### config.mk
export PLATFORM = ihp-sg13g2
export DESIGN_NAME = keypad_scanner
export DESIGN_NICKNAME = d
export VERILOG_FILES = /design/src/rtl/keypad_pkg.sv /design/src/rtl/keypad_debounce.sv /design/src/rtl/keypad_scanner.sv
export SDC_FILE = /design/constraint.sdc
export NUM_CORES = 1
export LEC_CHECK = 0
export ABC_AREA = 1
export BUFFER_PORTS_ARGS = -buffer_cell sg13g2_buf_2
export CELL_PAD_IN_SITES_DETAIL_PLACEMENT = 0
export CELL_PAD_IN_SITES_GLOBAL_PLACEMENT = 1
export CORE_ASPECT_RATIO = 0.8
export CORE_MARGIN = 22
export CORE_UTILIZATION = 40
export DETAILED_ROUTE_END_ITERATION = 16
export PLACE_DENSITY = 0.71
export SYNTH_ARGS = -nofsm -noshare
export SYNTH_HDL_FRONTEND = slang
export SYNTH_SLANG_ARGS = --single-unit
### constraint.sdc
create_clock -name clk -period 3.7 [get_ports clk]
set_input_delay 0.925 -clock clk [delete_from_list [all_inputs] [get_ports clk]]
set_output_delay 0.925 -clock clk [all_outputs]
set_load 0.1 [all_outputs]
### src/rtl/keypad_pkg.sv
// Shared constants, key codes and the (row, col) -> code map for the keypad scanner.
package keypad_pkg;

  localparam int NUM_ROWS = 4;
  localparam int NUM_COLS = 3;

  typedef logic [3:0] code_t;

  localparam code_t KEY_STAR  = 4'd10;
  localparam code_t KEY_HASH  = 4'd11;
  localparam code_t KEY_NONE  = 4'd14;
  localparam code_t KEY_MULTI = 4'd15;

  typedef enum logic {
    ST_DRIVE,
    ST_SAMPLE
  } scan_state_e;

  // Phone layout: rows 0..2 carry digits 1..9, bottom row is STAR, 0, HASH.
  function automatic code_t key_code(input logic [1:0] row, input logic [1:0] col);
    code_t c;
    if (row == 2'(NUM_ROWS - 1)) begin
      case (col)
        2'd0:    c = KEY_STAR;
        2'd1:    c = 4'd0;
        default: c = KEY_HASH;
      endcase
    end else begin
      c = code_t'({2'b00, row} * 4'd3 + {2'b00, col} + 4'd1);
    end
    return c;
  endfunction

endpackage

### src/rtl/keypad_debounce.sv
// Frame-level debouncer: a code must repeat for DEBOUNCE_SCANS frames before commit_o fires
// (one cycle after the frame-done strobe) with the candidate code on code_o.
module keypad_debounce
  import keypad_pkg::*;
#(
  parameter int DEBOUNCE_SCANS = 4
) (
  input  logic  clk,
  input  logic  reset,
  input  logic  frame_done_i,
  input  code_t frame_code_i,
  output logic  commit_o,
  output code_t code_o
);

  localparam logic [3:0] STABLE_MAX = 4'(DEBOUNCE_SCANS);

  code_t      cand_q, cand_d;
  logic [3:0] stable_q, stable_d;
  logic       done_q;

  always_comb begin
    cand_d   = cand_q;
    stable_d = stable_q;
    if (frame_done_i) begin
      if (frame_code_i == cand_q) begin
        if (stable_q != STABLE_MAX) stable_d = stable_q + 4'd1;
      end else begin
        cand_d   = frame_code_i;
        stable_d = 4'd1;
      end
    end
  end

  always_ff @(posedge clk) begin
    if (reset) begin
      cand_q   <= KEY_NONE;
      stable_q <= 4'd0;
      done_q   <= 1'b0;
    end else begin
      cand_q   <= cand_d;
      stable_q <= stable_d;
      done_q   <= frame_done_i;
    end
  end

  assign commit_o = done_q && (stable_q == STABLE_MAX);
  assign code_o   = cand_q;

endmodule

### src/rtl/keypad_scanner.sv
// 4x3 matrix scanner with frame debouncing and a one-hot digit output.
// Define KEYPAD_STAR_HASH_EN to add start_key/stop_key levels for STAR/HASH.
module keypad_scanner
  import keypad_pkg::*;
#(
  parameter int SCAN_DIV       = 100,
  parameter int DEBOUNCE_SCANS = 4
) (
  input  logic                clk,
  input  logic                reset,
  input  logic [NUM_COLS-1:0] cols_n,
  output logic [NUM_ROWS-1:0] rows_n,
  output logic [9:0]          keys,
`ifdef KEYPAD_STAR_HASH_EN
  output logic                key_strobe,
  output logic                start_key,
  output logic                stop_key
`else
  output logic                key_strobe
`endif
);

  localparam int CNT_W = (SCAN_DIV > 1) ? $clog2(SCAN_DIV) : 1;

  scan_state_e        state_q, state_d;
  logic [CNT_W-1:0]   cnt_q, cnt_d;
  logic [1:0]         row_q, row_d;
  code_t              acc_q, acc_d, merged;
  logic [NUM_COLS-1:0] active;
  logic [1:0]         n_active, col_idx;
  logic               frame_done;
  code_t              frame_code;
  logic               commit;
  code_t              commit_code;
  logic [9:0]         keys_dec;
  logic [9:0]         keys_q, keys_d;
  logic               strobe_q, strobe_d;

  assign active   = ~cols_n;
  assign n_active = {1'b0, active[0]} + {1'b0, active[1]} + {1'b0, active[2]};
  assign col_idx  = active[0] ? 2'd0 : (active[1] ? 2'd1 : 2'd2);

  // Fold this row's sample into the running frame code.
  always_comb begin
    merged = acc_q;
    if (n_active > 2'd1) begin
      merged = KEY_MULTI;
    end else if (n_active == 2'd1) begin
      merged = (acc_q == KEY_NONE) ? key_code(row_q, col_idx) : KEY_MULTI;
    end
  end

  always_comb begin
    state_d    = state_q;
    cnt_d      = cnt_q;
    row_d      = row_q;
    acc_d      = acc_q;
    frame_done = 1'b0;
    frame_code = KEY_NONE;
    case (state_q)
      ST_DRIVE: begin
        cnt_d = cnt_q + 1'b1;
        if (cnt_q == CNT_W'(SCAN_DIV - 2)) state_d = ST_SAMPLE;
      end
      default: begin
        cnt_d   = '0;
        row_d   = row_q + 2'd1;
        state_d = ST_DRIVE;
        if (row_q == 2'(NUM_ROWS - 1)) begin
          frame_done = 1'b1;
          frame_code = merged;
          acc_d      = KEY_NONE;
        end else begin
          acc_d = merged;
        end
      end
    endcase
  end

  keypad_debounce #(
    .DEBOUNCE_SCANS(DEBOUNCE_SCANS)
  ) u_debounce (
    .clk         (clk),
    .reset       (reset),
    .frame_done_i(frame_done),
    .frame_code_i(frame_code),
    .commit_o    (commit),
    .code_o      (commit_code)
  );

  for (genvar gi = 0; gi < NUM_ROWS; gi++) begin : g_rows
    assign rows_n[gi] = (row_q != 2'(gi));
  end

  for (genvar gi = 0; gi < 10; gi++) begin : g_dec
    assign keys_dec[gi] = (commit_code == 4'(gi));
  end

  // STAR, HASH and MULTI leave keys alone; only a fresh non-zero digit strobes.
  always_comb begin
    keys_d   = keys_q;
    strobe_d = 1'b0;
    if (commit) begin
      if (commit_code == KEY_NONE) begin
        keys_d = '0;
      end else if (commit_code <= 4'd9) begin
        keys_d   = keys_dec;
        strobe_d = (keys_dec != keys_q);
      end
    end
  end

  always_ff @(posedge clk) begin
    if (reset) begin
      state_q  <= ST_DRIVE;
      cnt_q    <= '0;
      row_q    <= 2'd0;
      acc_q    <= KEY_NONE;
      keys_q   <= '0;
      strobe_q <= 1'b0;
    end else begin
      state_q  <= state_d;
      cnt_q    <= cnt_d;
      row_q    <= row_d;
      acc_q    <= acc_d;
      keys_q   <= keys_d;
      strobe_q <= strobe_d;
    end
  end

  assign keys       = keys_q;
  assign key_strobe = strobe_q;

`ifdef KEYPAD_STAR_HASH_EN
  logic start_q, stop_q;

  always_ff @(posedge clk) begin
    if (reset) begin
      start_q <= 1'b0;
      stop_q  <= 1'b0;
    end else if (commit && commit_code != KEY_MULTI) begin
      start_q <= (commit_code == KEY_STAR);
      stop_q  <= (commit_code == KEY_HASH);
    end
  end

  assign start_key = start_q;
  assign stop_key  = stop_q;
`endif

endmodule
Word-level counts from Yosys, hierarchy flattened
Cells that the tools add are included.
- register bits after elaboration: 34
- input bits: 5
- output and inout bits: 15
- logic and storage cells: 73
- add/sub/neg operators: 7
- multipliers: 1
- order comparisons: 2
- equal/unequal tests: 23
- muxes and demuxes: 17
- bitwise logic cells: 4
- reduce and logical (&&, ||, !) cells: 10
- operator list (cell ; count):
    two-way mux 4 bit ; 9
    == test 4 x 3 -> 1 bit (second input constant) ; 5
    two-way mux 10 bit ; 2
    == test 4 bit (second input constant) ; 4
    != test 10 bit ; 1
    adder 4 x 1 -> 4 bit (second input constant) ; 2
    == test 4 x 2 -> 1 bit (second input constant) ; 2
    case mux 4 bit (2 select lines) ; 1
    adder 7 x 1 -> 7 bit (second input constant) ; 1
    == test 7 bit (second input constant) ; 1
    != test 2 bit (second input constant) ; 3
    AND reduction 2 bit ; 3
    adder 4 x 2 -> 4 bit ; 1
    == test 2 x 1 -> 1 bit (second input constant) ; 2
    == test 4 x 1 -> 1 bit (second input constant) ; 1
    == test 4 bit ; 1
    <= comparator 4 bit (second input constant) ; 1
    logical NOT 4 bit ; 1
    multiplier 2 x 2 -> 4 bit (second input constant) ; 1
    two-way mux 2 bit ; 2
    != test 4 x 3 -> 1 bit (second input constant) ; 1
    nonzero test 2 bit ; 2
    OR reduction 4 bit ; 1
    two-way mux 1 bit ; 3
    11 further kinds ; 13

Depth between registers and ports, before layout
Gate-level depths: netlist (run 1).
- depth in word-level cells: 14
- mapped depth: 17
- depth with buffers taken out: 17

Hierarchy
From an unflattened synthesis (run 1), not the netlist that was laid out.
- cells, all modules: 284
- area, all modules: 3813.9 µm²
- modules (own cells, without submodules) (module ; times used ; cells each ; area an instance (µm²) ; sequential area each (µm²)):
    keypad_scanner ; 1 ; 218 ; 2841.4 ; 1224.7
    keypad_debounce ; 1 ; 66 ; 972.5 ; 440.9

Worst setup path after synthesis (run 1)
No wires, ideal clock.
- kind: in2reg
- from: input cols_n[1]
- to: register u_debounce.stable_q[1]
- setup time: 0.118 ns
- arrival: 1.736 ns
- data required time: 3.582 ns
- path slack: 1.846 ns
- cell stages on the path: 16
- buffers on the path: 0
- cells stage by stage: inv_4 > nand2_2 > nand2_1 > nand2_1 > nor2_1 > nand2_1 > nand2_2 > nand3_1 > nand2_2 > nand2_2 > nor2_2 > nand2_2 > nand2_2 > nand2_2 > nand2_2 > nor2b_2
- longest elaborated chain between the ends: 14
- elaborated cells between the ends (all ways): 22
- those cells by class: 4 x add/sub; 1 x order compare; 4 x eq/ne; 10 x mux; 1 x bitwise; 2 x reduce/logical
- RTL lines (element ; RTL line ; text):
    start: declaration ; keypad_scanner.sv:11 ; input logic [NUM_COLS-1:0] cols_n,
    inverter 3 bit * ; keypad_scanner.sv:39 ; assign active = ~cols_n;
    two-way mux 2 bit (2 in series) ; keypad_scanner.sv:41 ; assign col_idx = active[0] ? 2'd0 : (active[1] ? 2'd1 : 2'd2);
    adder 4 x 2 -> 4 bit, or another cell as far along ; keypad_pkg.sv:29 ; c = code_t'({2'b00, row} * 4'd3 + {2'b00, col} + 4'd1);
    adder 4 x 1 -> 4 bit or case mux 4 bit (2 select lines) (tied branches) ; keypad_pkg.sv:29, keypad_pkg.sv:23 ;
    two-way mux 4 bit ; keypad_pkg.sv:22 ; if (row == 2'(NUM_ROWS - 1)) begin
    two-way mux 4 bit ; keypad_scanner.sv:49 ; merged = (acc_q == KEY_NONE) ? key_code(row_q, col_idx) : KEY_MULTI;
    two-way mux 4 bit ; keypad_scanner.sv:48 ; end else if (n_active == 2'd1) begin
    two-way mux 4 bit * ; keypad_scanner.sv:46 ; if (n_active > 2'd1) begin
    two-way mux 4 bit * ; keypad_scanner.sv:69 ; if (row_q == 2'(NUM_ROWS - 1)) begin
    two-way mux 4 bit * ; keypad_scanner.sv:60 ; case (state_q)
    == test 4 bit * ; keypad_debounce.sv:26 ; if (frame_code_i == cand_q) begin
    != test 2 bit (no source line) ; - ;
    AND reduction 2 bit (no source line) ; - ;
    end signal: assignment ; keypad_debounce.sv:42 ; stable_q <= stable_d;
    end: declaration ; keypad_debounce.sv:19 ; logic [3:0] stable_q, stable_d;
Mark *: on every way between the ends. The rest lies on a longest branch, timed or not.
A chain may end at the register's enable or synchronous reset.

Worst setup path after layout (run 1)
- from: input cols_n[0]
- to: register u_debounce.stable_q[1]
- longest elaborated chain between the ends: 13
- elaborated cells between the ends (all ways): 21
- those cells by class: 4 x add/sub; 1 x order compare; 4 x eq/ne; 9 x mux; 1 x bitwise; 2 x reduce/logical
- RTL lines (element ; RTL line):
    inverter 3 bit * ; keypad_scanner.sv:39
    two-way mux 2 bit ; keypad_scanner.sv:41
    adder 4 x 2 -> 4 bit, or another cell as far along ; keypad_pkg.sv:29
    adder 4 x 1 -> 4 bit or case mux 4 bit (2 select lines) (tied branches) ; keypad_pkg.sv:29, keypad_pkg.sv:23
    two-way mux 4 bit ; keypad_pkg.sv:22
    two-way mux 4 bit ; keypad_scanner.sv:49
    two-way mux 4 bit ; keypad_scanner.sv:48
    two-way mux 4 bit * ; keypad_scanner.sv:46
    two-way mux 4 bit * ; keypad_scanner.sv:69
    two-way mux 4 bit * ; keypad_scanner.sv:60
    == test 4 bit * ; keypad_debounce.sv:26
    != test 2 bit (no source line) ; -
    AND reduction 2 bit (no source line) ; -
Marks and branches as above.

==> impl_metrics.json, run 1 <==
{
  "cts.sinks": 34,
  "cp.arrival_ps": 1980,
  "layout_min_cycle_time_ps": 1880,
  "start_kind": "input port",
  "finalSetupViolCount": 0,
  "slew_headroom": 0.913,
  "clk_latency_ps": 220,
  "synth_commonest_cells": "37 x nand2_1, 34 x dfrbpq_1, 25 x inv_1, 25 x nor2_1, 24 x o21ai_1",
  "syn_to_final_growth_pct": 14.7,
  "crit_required_ps": 3800,
  "p_clk_frac": 0.265,
  "htreeDepth": 3,
  "drc": 0,
  "place.gp.congestion": 0.481,
  "timing.final.crit_share": 0.508,
  "ys_seq_area_frac": 0.450,
  "fin_nets": 331,
  "p_per_area_nw_per_um2": 165,
  "grt-ovfl-total": 0,
  "dp_hpwl_um": 4920,
  "ir_drop_mv": 0.945,
  "cts-resized-gates": 0,
  "yosysUniqueCellTypes": 25,
  "syn-cell-area_um2": 3700,
  "n_antenna_cell": 0,
  "fanout_violations": 0,
  "yosys.area.top_type": "dfrbpq_1",
  "start_util": 0.415,
  "vias_per_cell": 5.17,
  "fill_cells": 577,
  "rows": 22,
  "postCtsSetupBuffers": 0,
  "cts.path.max_buffers": 2,
  "p_comb_frac": 0.036,
  "ios": 20,
  "ctsRootBufferMaster": "buf_4",
  "path_max_fanout": 8,
  "core_area_um2": 8900,
  "critical_path_class": "in -> reg",
  "ant_nets": 0,
  "hold_path.class": "reg -> reg",
  "drt_first_pass_iters": 4,
  "internal_power_mw": 0.590,
  "ys.flop_type": "dfrbpq_1",
  "finalWirelength_um": 6080,
  "grt_usage": 0.0467,
  "first_global_vias": 1868,
  "grt_max_degree": 9,
  "drv_slew": 0,
  "grt_pass1_wl_um": 10700,
  "well_tap_count": 0,
  "drive_gt1_frac": 0.203,
  "seqPwrFrac": 0.699,
  "io_buffers": 19,
  "use_metal2": 0.110,
  "dieArea_um2": 19700,
  "p_total_mw": 0.701,
  "clkTransAtPathRegs_ps": 40,
  "synth_cells": 264,
  "cts_tree": "built",
  "die_w_um": 151,
  "cts_hold_buf": 0,
  "rsz0062_at_grt": "false",
  "synth_top_area_frac": 0.450,
  "setup_tns_ps": 0,
  "skew_ps": 6.35,
  "use_metal3": 0.0802,
  "switchingPower_mw": 0.111,
  "drt_iter0_drc": 40,
  "die_h_um": 130,
  "antenna_found_initial": 0,
  "synth_area_leaders": "dfrbpq_1 45%, nand2_1 7.3%, nand2_2 6.8%",
  "top_usage_layer": "Metal2",
  "hold_viol": 0,
  "leakage_nw": 302,
  "cp-end-kind": "register",
  "avgSynthCellArea_um2": 14.0,
  "yosysMostFrequentCell": "nand2_1",
  "numCtsBuffers": 9,
  "maxCapViolCount": 0,
  "swShare": 0.158,
  "wire_per_inst_um": 18.4,
  "vias": 1707,
  "synth_seq_cells": 34,
  "fmax_mhz": 532,
  "status": "finished clean",
  "tightest_slew_ps": 217,
  "yosysWarnings": 1,
  "use_metal4": 0
}
-- layout make-up --
cell class / instances / area [um^2] / share of cell area
multi-input cells: 193 / 1780 / 0.419
flip-flops and latches: 34 / 1670 / 0.393
tie cells: 34 / 247 / 0.0582
repair buffers: 23 / 201 / 0.0475
inverters: 31 / 187 / 0.0441
clock buffers: 9 / 131 / 0.0308
clock inverters: 6 / 32.7 / 0.00770
-- logic make-up after synthesis --
| logic type | share of synthesized area |
|---|---|
| buffers and inverters | 0.0672 |
| AOI/OAI and AO/OA | 0.110 |
| and+or+nand+nor | 0.327 |
| xor gates and xnor gates | 0.0432 |
| DFF | 0.450 |
| other | 0.00196 |
-- metal layers --
layer	part of all wire	wire length (um)	up-vias
Metal5	0	0	-
Metal4	0.0090	55	0
Metal3	0.49	3000	12
Metal2	0.50	3030	721
Metal1	-	-	974
-- state kept, by name, summed over array words and instances, names as in the netlist --
signal / cells
acc_q: 4
keys: 10
u_debounce.done_q: 1
row_q: 2
u_debounce.stable_q: 4
cnt_q: 7
key_strobe: 1
u_debounce.code_o: 4
state_q: 1
-- worst max-delay path: stages --
cell     delay [ps]
buf_2           110
nand2_2          80
nor2_2          120
nor2_2           70
nand2_1          60
nand2_2          70
nand2_2          50
nand2_2          50
nand2_2          40
nand2_2          50
nor2_2          130
nand2_1          80
nand3_1          60
nor2b_2         100
-- power groups by stage --
stage,combinational (mW),sequential [mW],clock (mW)
6_report,0.0255,0.490,0.186
5_1_grt,0.0299,0.490,0.208
4_1_cts,0.0253,0.490,0.192
3_5_place_dp,0.0252,0.496,0
3_3_place_gp,0.0248,0.496,0
2_1_floorplan,0.0191,0.496,0
-- stage by stage --
stage                     std cells  cell area (um^2)   util  hold slack (ps)  setup slack [ps]
after detailed placement        315              4080  0.458              279              1590
after global placement          315              4080  0.458              281              1600
after floorplan                 297              3940      -              259              1850
final                           330              4240  0.476              288              1820
after CTS                       330              4240  0.476              291              1830
after global routing            330              4240  0.476              306              1690
-- cells in the final DEF (no fill, tap or decap), types with 2 or more instances in the layout --
cell,instances
nand4_1,4
inv_4,2
a21oi_1,21
o21ai_1,24
nand2_2,23
buf_2,19
inv_1,31
xnor2_1,9
dfrbpq_1,34
nor4_1,3
inv_2,4
nor2_1,25
buf_1,4
buf_4,9
nand3_1,15
nand2b_1,3
nor3_1,10
tiehi,34
nand2_1,37
xor2_1,2
nor2b_1,6
nor2_2,9
-- worst paths after layout --
path	from	cells after the start	to	slack (ps)
max	cols_n[0]	14	u_debounce.stable_q[1]	1820
min	cnt_q[0]	1	cnt_q[0]	290
max reg2reg	row_q[0]	10	u_debounce.stable_q[1]	2230
min reg2reg	cnt_q[0]	1	cnt_q[0]	290
(Power assumes the default switching activity.)
==> run 2, diff against run 1 <==
--- a/config.mk
+++ b/config.mk
@@ -13,7 +13,7 @@
 export CORE_MARGIN = 22
 export CORE_UTILIZATION = 40
 export DETAILED_ROUTE_END_ITERATION = 16
-export PLACE_DENSITY = 0.71
+export PLACE_DENSITY = 0.73
 export SYNTH_ARGS = -nofsm -noshare
 export SYNTH_HDL_FRONTEND = slang
 export SYNTH_SLANG_ARGS = --single-unit
==> constraint.sdc (replaced) <==
create_clock -name clk -period 1.7 [get_ports clk]
set_input_delay 0.425 -clock clk [delete_from_list [all_inputs] [get_ports clk]]
set_output_delay 0.425 -clock clk [all_outputs]
set_load 0.1 [all_outputs]
==> run 2 against run 1 <==
Global-route usage fell by 0.16 points. Sequential power rose by 120%. Critical path depth did not move. Largest power group unchanged. Register-to-register slack got worse by 1900 ps. Flip-flop and latch count did not move. Combinational power rose by 120%. Non-clock buffer count did not move. First-iteration DRC count rose by 15%. Setup slack got worse by 1500 ps. Critical endpoint unchanged.
==> impl_metrics.json, run 2 (synthesis gave the netlist of run 1 again) <==
{
  "drive_gt1_frac": 0.203,
  "final_cell_mix": "37 x nand2_1, 34 x dfrbpq_1, 34 x tiehi",
  "ios": 20,
  "grt_usage": 0.0451,
  "layout.area.seq_um2": 1670,
  "status": "finished clean",
  "path_max_fanout": 8,
  "clk_latency_ps": 220,
  "cts_tree": "built",
  "critPathMaxStageDelay_ps": 140,
  "wire_per_inst_um": 18.1,
  "maxCapViolCount": 0,
  "crit_chain": "buf_2 > nand2_2 > inv_2 > nor2_2 > a21oi_1 > nand4_1 > nand2_1 > nand2_2 > nor2_2 > nand2_2 > nand2_2 > nand2_2 > nand2_2 > nor2b_2",
  "grt-ovfl-total": 0,
  "cts_hold_buf": 0,
  "drv_slew": 0,
  "cts-resized-gates": 0,
  "die_w_um": 151,
  "postCtsSetupBuffers": 0,
  "clkTransAtPathRegs_ps": 40,
  "n_antenna_cell": 0,
  "drt_first_pass_iters": 4,
  "timing.final.crit_share": 0.816,
  "grt_max_degree": 9,
  "critical_path_class": "in -> reg",
  "crit_required_ps": 1810,
  "skew_ps": 4.72,
  "dieArea_um2": 19700,
  "grt_pass1_wl_um": 10300,
  "fill_cells": 582,
  "ir_drop_mv": 2.58,
  "slew_headroom": 0.914,
  "first_global_vias": 1890,
  "fin_util": 0.476,
  "antenna_found_initial": 0,
  "ctsRootBufferMaster": "buf_4",
  "cpLargestDelayFamily": "simple AND/OR/NAND/NOR gates",
  "start_util": 0.415,
  "cp-end-kind": "register",
  "cts.sinks": 34,
  "worst_path_max_delay_cell": "nand4_1",
  "setup_tns_ps": 0,
  "largest_reg_flops": 10,
  "layout_min_cycle_time_ps": 1390,
  "crit_path_frequent_cell": "nand2_2",
  "hold_path.class": "reg -> reg",
  "layout_commonest_cell": "nand2_1",
  "htreeDepth": 3,
  "place.gp.congestion": 0.483,
  "finalSetupViolCount": 0,
  "ant_nets": 0,
  "fanout_violations": 0,
  "tightest_slew_ps": 216,
  "cts.path.max_buffers": 2,
  "die_h_um": 130,
  "core_area_um2": 8900,
  "numCtsBuffers": 9,
  "cp.arrival_ps": 1500,
  "path_buf_inv": 2,
  "fmax_mhz": 720,
  "vias_per_cell": 5.22,
  "dp_hpwl_um": 4730,
  "syn_to_final_growth_pct": 14.7,
  "fin_nets": 331,
  "vias": 1722,
  "well_tap_count": 0,
  "dp_slack_ps": 84.1,
  "drt_iter0_drc": 46,
  "worst_slack_ps": 312,
  "drc": 0,
  "io_buffers": 19,
  "rows": 22,
  "finalWirelength_um": 5960,
  "leakage_nw": 298,
  "multi_input_area_um2": 1780,
  "reg2reg_slack_ps": 340,
  "p_per_area_nw_per_um2": 359,
  "hold_viol": 0,
  "start_kind": "input port",
  "rsz0062_at_grt": "false"
}
==> run 2: cell counts in the layout (fill, tap and decap cells not counted) <==
Identical to the previous run, type by type.
==> run 2: final cells by class <==
cell class | instances | area share
clock buffers | 9 | 0.0308
flip-flops and latches | 34 | 0.393
clock inverters | 6 | 0.00770
tie cells | 34 | 0.0582
repair buffers | 23 | 0.0475
inverters | 31 | 0.0441
multi-input cells | 193 | 0.419
==> run 2: report_power, final <==
| group | switching (mW) | internal [mW] | total (mW) |
|---|---|---|---|
| combinational | 0.0399 | 0.0150 | 0.0550 |
| sequential | 0.00238 | 1.06 | 1.07 |
| clock | 0.195 | 0.204 | 0.399 |
| total | 0.237 | 1.28 | 1.52 |
==> run 2: through the flow <==
stage / hold WS [ps] / cell area (um^2) / std cells / power [mW]
after global routing: 310 / 4240 / 330 / 1.57
after detailed placement: 281 / 4080 / 315 / 1.13
final: 292 / 4240 / 330 / 1.52
after floorplan: 259 / 3940 / 297 / 1.12
after global placement: 280 / 4080 / 315 / 1.13
after CTS: 292 / 4240 / 330 / 1.54
==> run 2: per-layer routing <==
layer	GRT usage	vias to the layer above	routed length, um
Metal1	-	973	-
Metal2	0.104	738	3050
Metal3	0.0791	11	2880
Metal4	0	0	33
Metal5	0	-	0
==> run 2: worst paths after layout <==
path,start,depth (start not counted),end
setup / recovery,cols_n[0],14,u_debounce.stable_q[1]
hold / removal,cnt_q[0],1,cnt_q[0]
setup reg to reg,row_q[0],11,u_debounce.stable_q[1]
hold reg to reg,cnt_q[0],1,cnt_q[0]
==> run 2: worst reg2reg max path: cells and delay by family (launching register included) <==
kind,cells,stage delay [ps]
flops,1,260
simple gates,11,980
==> run 3, diff against run 2 <==
==> constraint.sdc (replaced) <==
create_clock -name clk -period 1.15 [get_ports clk]
set_input_delay 0.2875 -clock clk [delete_from_list [all_inputs] [get_ports clk]]
set_output_delay 0.2875 -clock clk [all_outputs]
set_load 0.1 [all_outputs]
==> run 3 against run 2 <==
The flow now finishes with violations (negative setup slack). Global-route usage is 0.41 points higher. Non-clock buffer count increased by 65. Clock power up 48%. Cell count increased by 20%. Final area up 16%. Core utilization rose by 7.4 points. Critical endpoint is now u_debounce.stable_q[2]. Largest power group unchanged. Worst hold slack got worse by 31 ps.
==> impl_metrics.json, run 3 (synthesis gave the netlist of run 1 again) <==
{
  "hold_viol": 0,
  "worst_path_max_delay_cell": "dfrbpq_2",
  "rr_endpoint": "u_debounce.stable_q[2]",
  "wire_per_inst_um": 17.0,
  "switchingPower_mw": 0.357,
  "vias_per_cell": 4.97,
  "hold_path.class": "in -> reg",
  "grt-ovfl-total": 0,
  "ant_nets": 0,
  "n_antenna_cell": 0,
  "crit_chain": "buf_1 > nor2_2 > nand2_2 > nor2_2 > nand2_1 > nand2_1 > nand2_2 > nand2_1 > nand2_1 > nand2_1 > nand2_2 > nor2_2 > buf_1 > o21ai_1 > a21oi_1",
  "drt_first_pass_iters": 4,
  "dp_hpwl_um": 5190,
  "critPathMaxStageDelay_ps": 200,
  "dieArea_um2": 19700,
  "layout.area.seq_um2": 1680,
  "drt_iter0_drc": 36,
  "seqPwrFrac": 0.696,
  "first_global_vias": 2084,
  "hold_path_depth": 2,
  "cp.arrival_ps": 1410,
  "vias": 1963,
  "worstHoldStart": "reset",
  "numCtsBuffers": 9,
  "ios": 20,
  "path_buf_inv": 2,
  "violations": "negative setup slack",
  "regToRegStartpoint": "acc_q[0]",
  "grt_pass1_wl_um": 11400,
  "die_w_um": 151,
  "io_buffers": 19,
  "fmax_mhz": 763,
  "cts_tree": "built",
  "worst_slack_ps": -161,
  "fill_cells": 542,
  "ir_drop_mv": 5.46,
  "htreeDepth": 3,
  "reg2reg_slack_ps": -160,
  "layout_commonest_cell": "buf_1",
  "rsz0062_at_grt": "true",
  "path_max_fanout": 6,
  "p_total_mw": 2.27,
  "finalWirelength_um": 6700,
  "timing.final.crit_share": 1.14,
  "syn_to_final_growth_pct": 32.5,
  "start_util": 0.415,
  "final_cell_mix": "63 x buf_1, 34 x tiehi, 31 x nand2_1",
  "die_h_um": 130,
  "slew_headroom": 0.914,
  "critical_path_class": "reg -> reg",
  "antenna_found_initial": 0,
  "grt_usage": 0.0492,
  "tightest_slew_ps": 215,
  "finalSetupViolCount": 7,
  "crit_required_ps": 1250,
  "drc": 0,
  "internal_power_mw": 1.91,
  "clk_latency_ps": 230,
  "whs_endpoint": "keys[6]",
  "well_tap_count": 0,
  "maxCapViolCount": 0,
  "multi_input_area_um2": 1860,
  "cts.path.max_buffers": 2,
  "cpLargestDelayFamily": "simple AND/OR/NAND/NOR gates",
  "fin_nets": 396,
  "rows": 22,
  "p_per_area_nw_per_um2": 463,
  "clkTransAtPathRegs_ps": 40,
  "holdWs_ps": 261,
  "fanout_violations": 0,
  "grt_max_degree": 9,
  "leakage_nw": 268,
  "ctsRootBufferMaster": "buf_4",
  "core_area_um2": 8900,
  "p_comb_frac": 0.045,
  "p_clk_frac": 0.260,
  "crit_path_frequent_cell": "nand2_1",
  "drv_slew": 0,
  "start_kind": "register",
  "reg2reg_depth": 15,
  "layout_min_cycle_time_ps": 1310,
  "largest_reg_flops": 10,
  "cp-end-kind": "register",
  "place.gp.congestion": 0.482,
  "skew_ps": 4.39,
  "status": "finished with violations",
  "swShare": 0.157,
  "drive_gt1_frac": 0.263,
  "cts.sinks": 34
}
run 3: per-stage QoR:
| stage | worst slack (ps) | cell area, um^2 | std cells | util | TNS [ps] |
|---|---|---|---|---|---|
| finish | -161 | 4900 | 395 | 0.551 | -816 |
| global route | -279 | 4900 | 395 | 0.551 | -1640 |
| CTS | -145 | 4780 | 389 | 0.537 | -754 |
| detailed placement | -338 | 4490 | 366 | 0.504 | -2310 |
| global placement | -319 | 4490 | 366 | 0.504 | -2080 |
| floorplan | -243 | 3940 | 297 | - | -1250 |
run 3: area by class of cell:
cell class                      instances  area share
Clock buffer                            9      0.0267
Clock inverter                          6     0.00666
Inverter                               31      0.0392
Multi-Input combinational cell        193       0.379
Sequential cell                        34       0.344
Tie cell                               34      0.0504
Timing Repair Buffer                   88       0.154
run 3: worst max path at each step:
stage | start | to | slack (ps) | cells past startpoint
after global routing | acc_q[0] | u_debounce.stable_q[2] | -280 | 15
final | acc_q[0] | u_debounce.stable_q[2] | -160 | 15
after detailed placement | cols_n[0] | u_debounce.stable_q[1] | -340 | 16
after floorplan | row_q[0] | u_debounce.stable_q[1] | -240 | 17
after CTS | acc_q[0] | u_debounce.stable_q[1] | -140 | 16
after global placement | cols_n[0] | u_debounce.code_o[2] | -320 | 14
run 3: power by group through the flow:
| stage | logic [mW] | registers, mW | clock network (mW) |
|---|---|---|---|
| 5_1_grt | 0.117 | 1.58 | 0.657 |
| 3_3_place_gp | 0.0942 | 1.60 | 0 |
| 4_1_cts | 0.0977 | 1.58 | 0.610 |
| 6_report | 0.101 | 1.58 | 0.590 |
| 3_5_place_dp | 0.0945 | 1.60 | 0 |
| 2_1_floorplan | 0.0616 | 1.60 | 0 |
run 3: what timing repair did:
item | 4_1_cts | 5_1_grt
setup buffers | 8 | 6
resized for setup | 18 | 19
pin swaps | 20 | 11
endpoints found under the setup margin | 15 | 21
hold buffers | 0 | 0
run 3: worst reg2reg max path: stages, from the launching register on:
cell      delay [ps]
dfrbpq_2         200
buf_1             70
nor2_2            60
nand2_2           60
nor2_2            60
nand2_1           50
nand2_1           50
nand2_2           60
nand2_1           40
nand2_1           40
nand2_1           50
nand2_2           60
nor2_2           130
buf_1            100
o21ai_1           60
a21oi_1           70
run 3: routing by layer:
| layer | routed length, um | global-route usage | vias up |
|---|---|---|---|
| Metal5 | 0 | 0 | - |
| Metal4 | 58 | 0 | 0 |
| Metal3 | 3150 | 0.0845 | 13 |
| Metal2 | 3490 | 0.116 | 848 |
| Metal1 | - | - | 1102 |
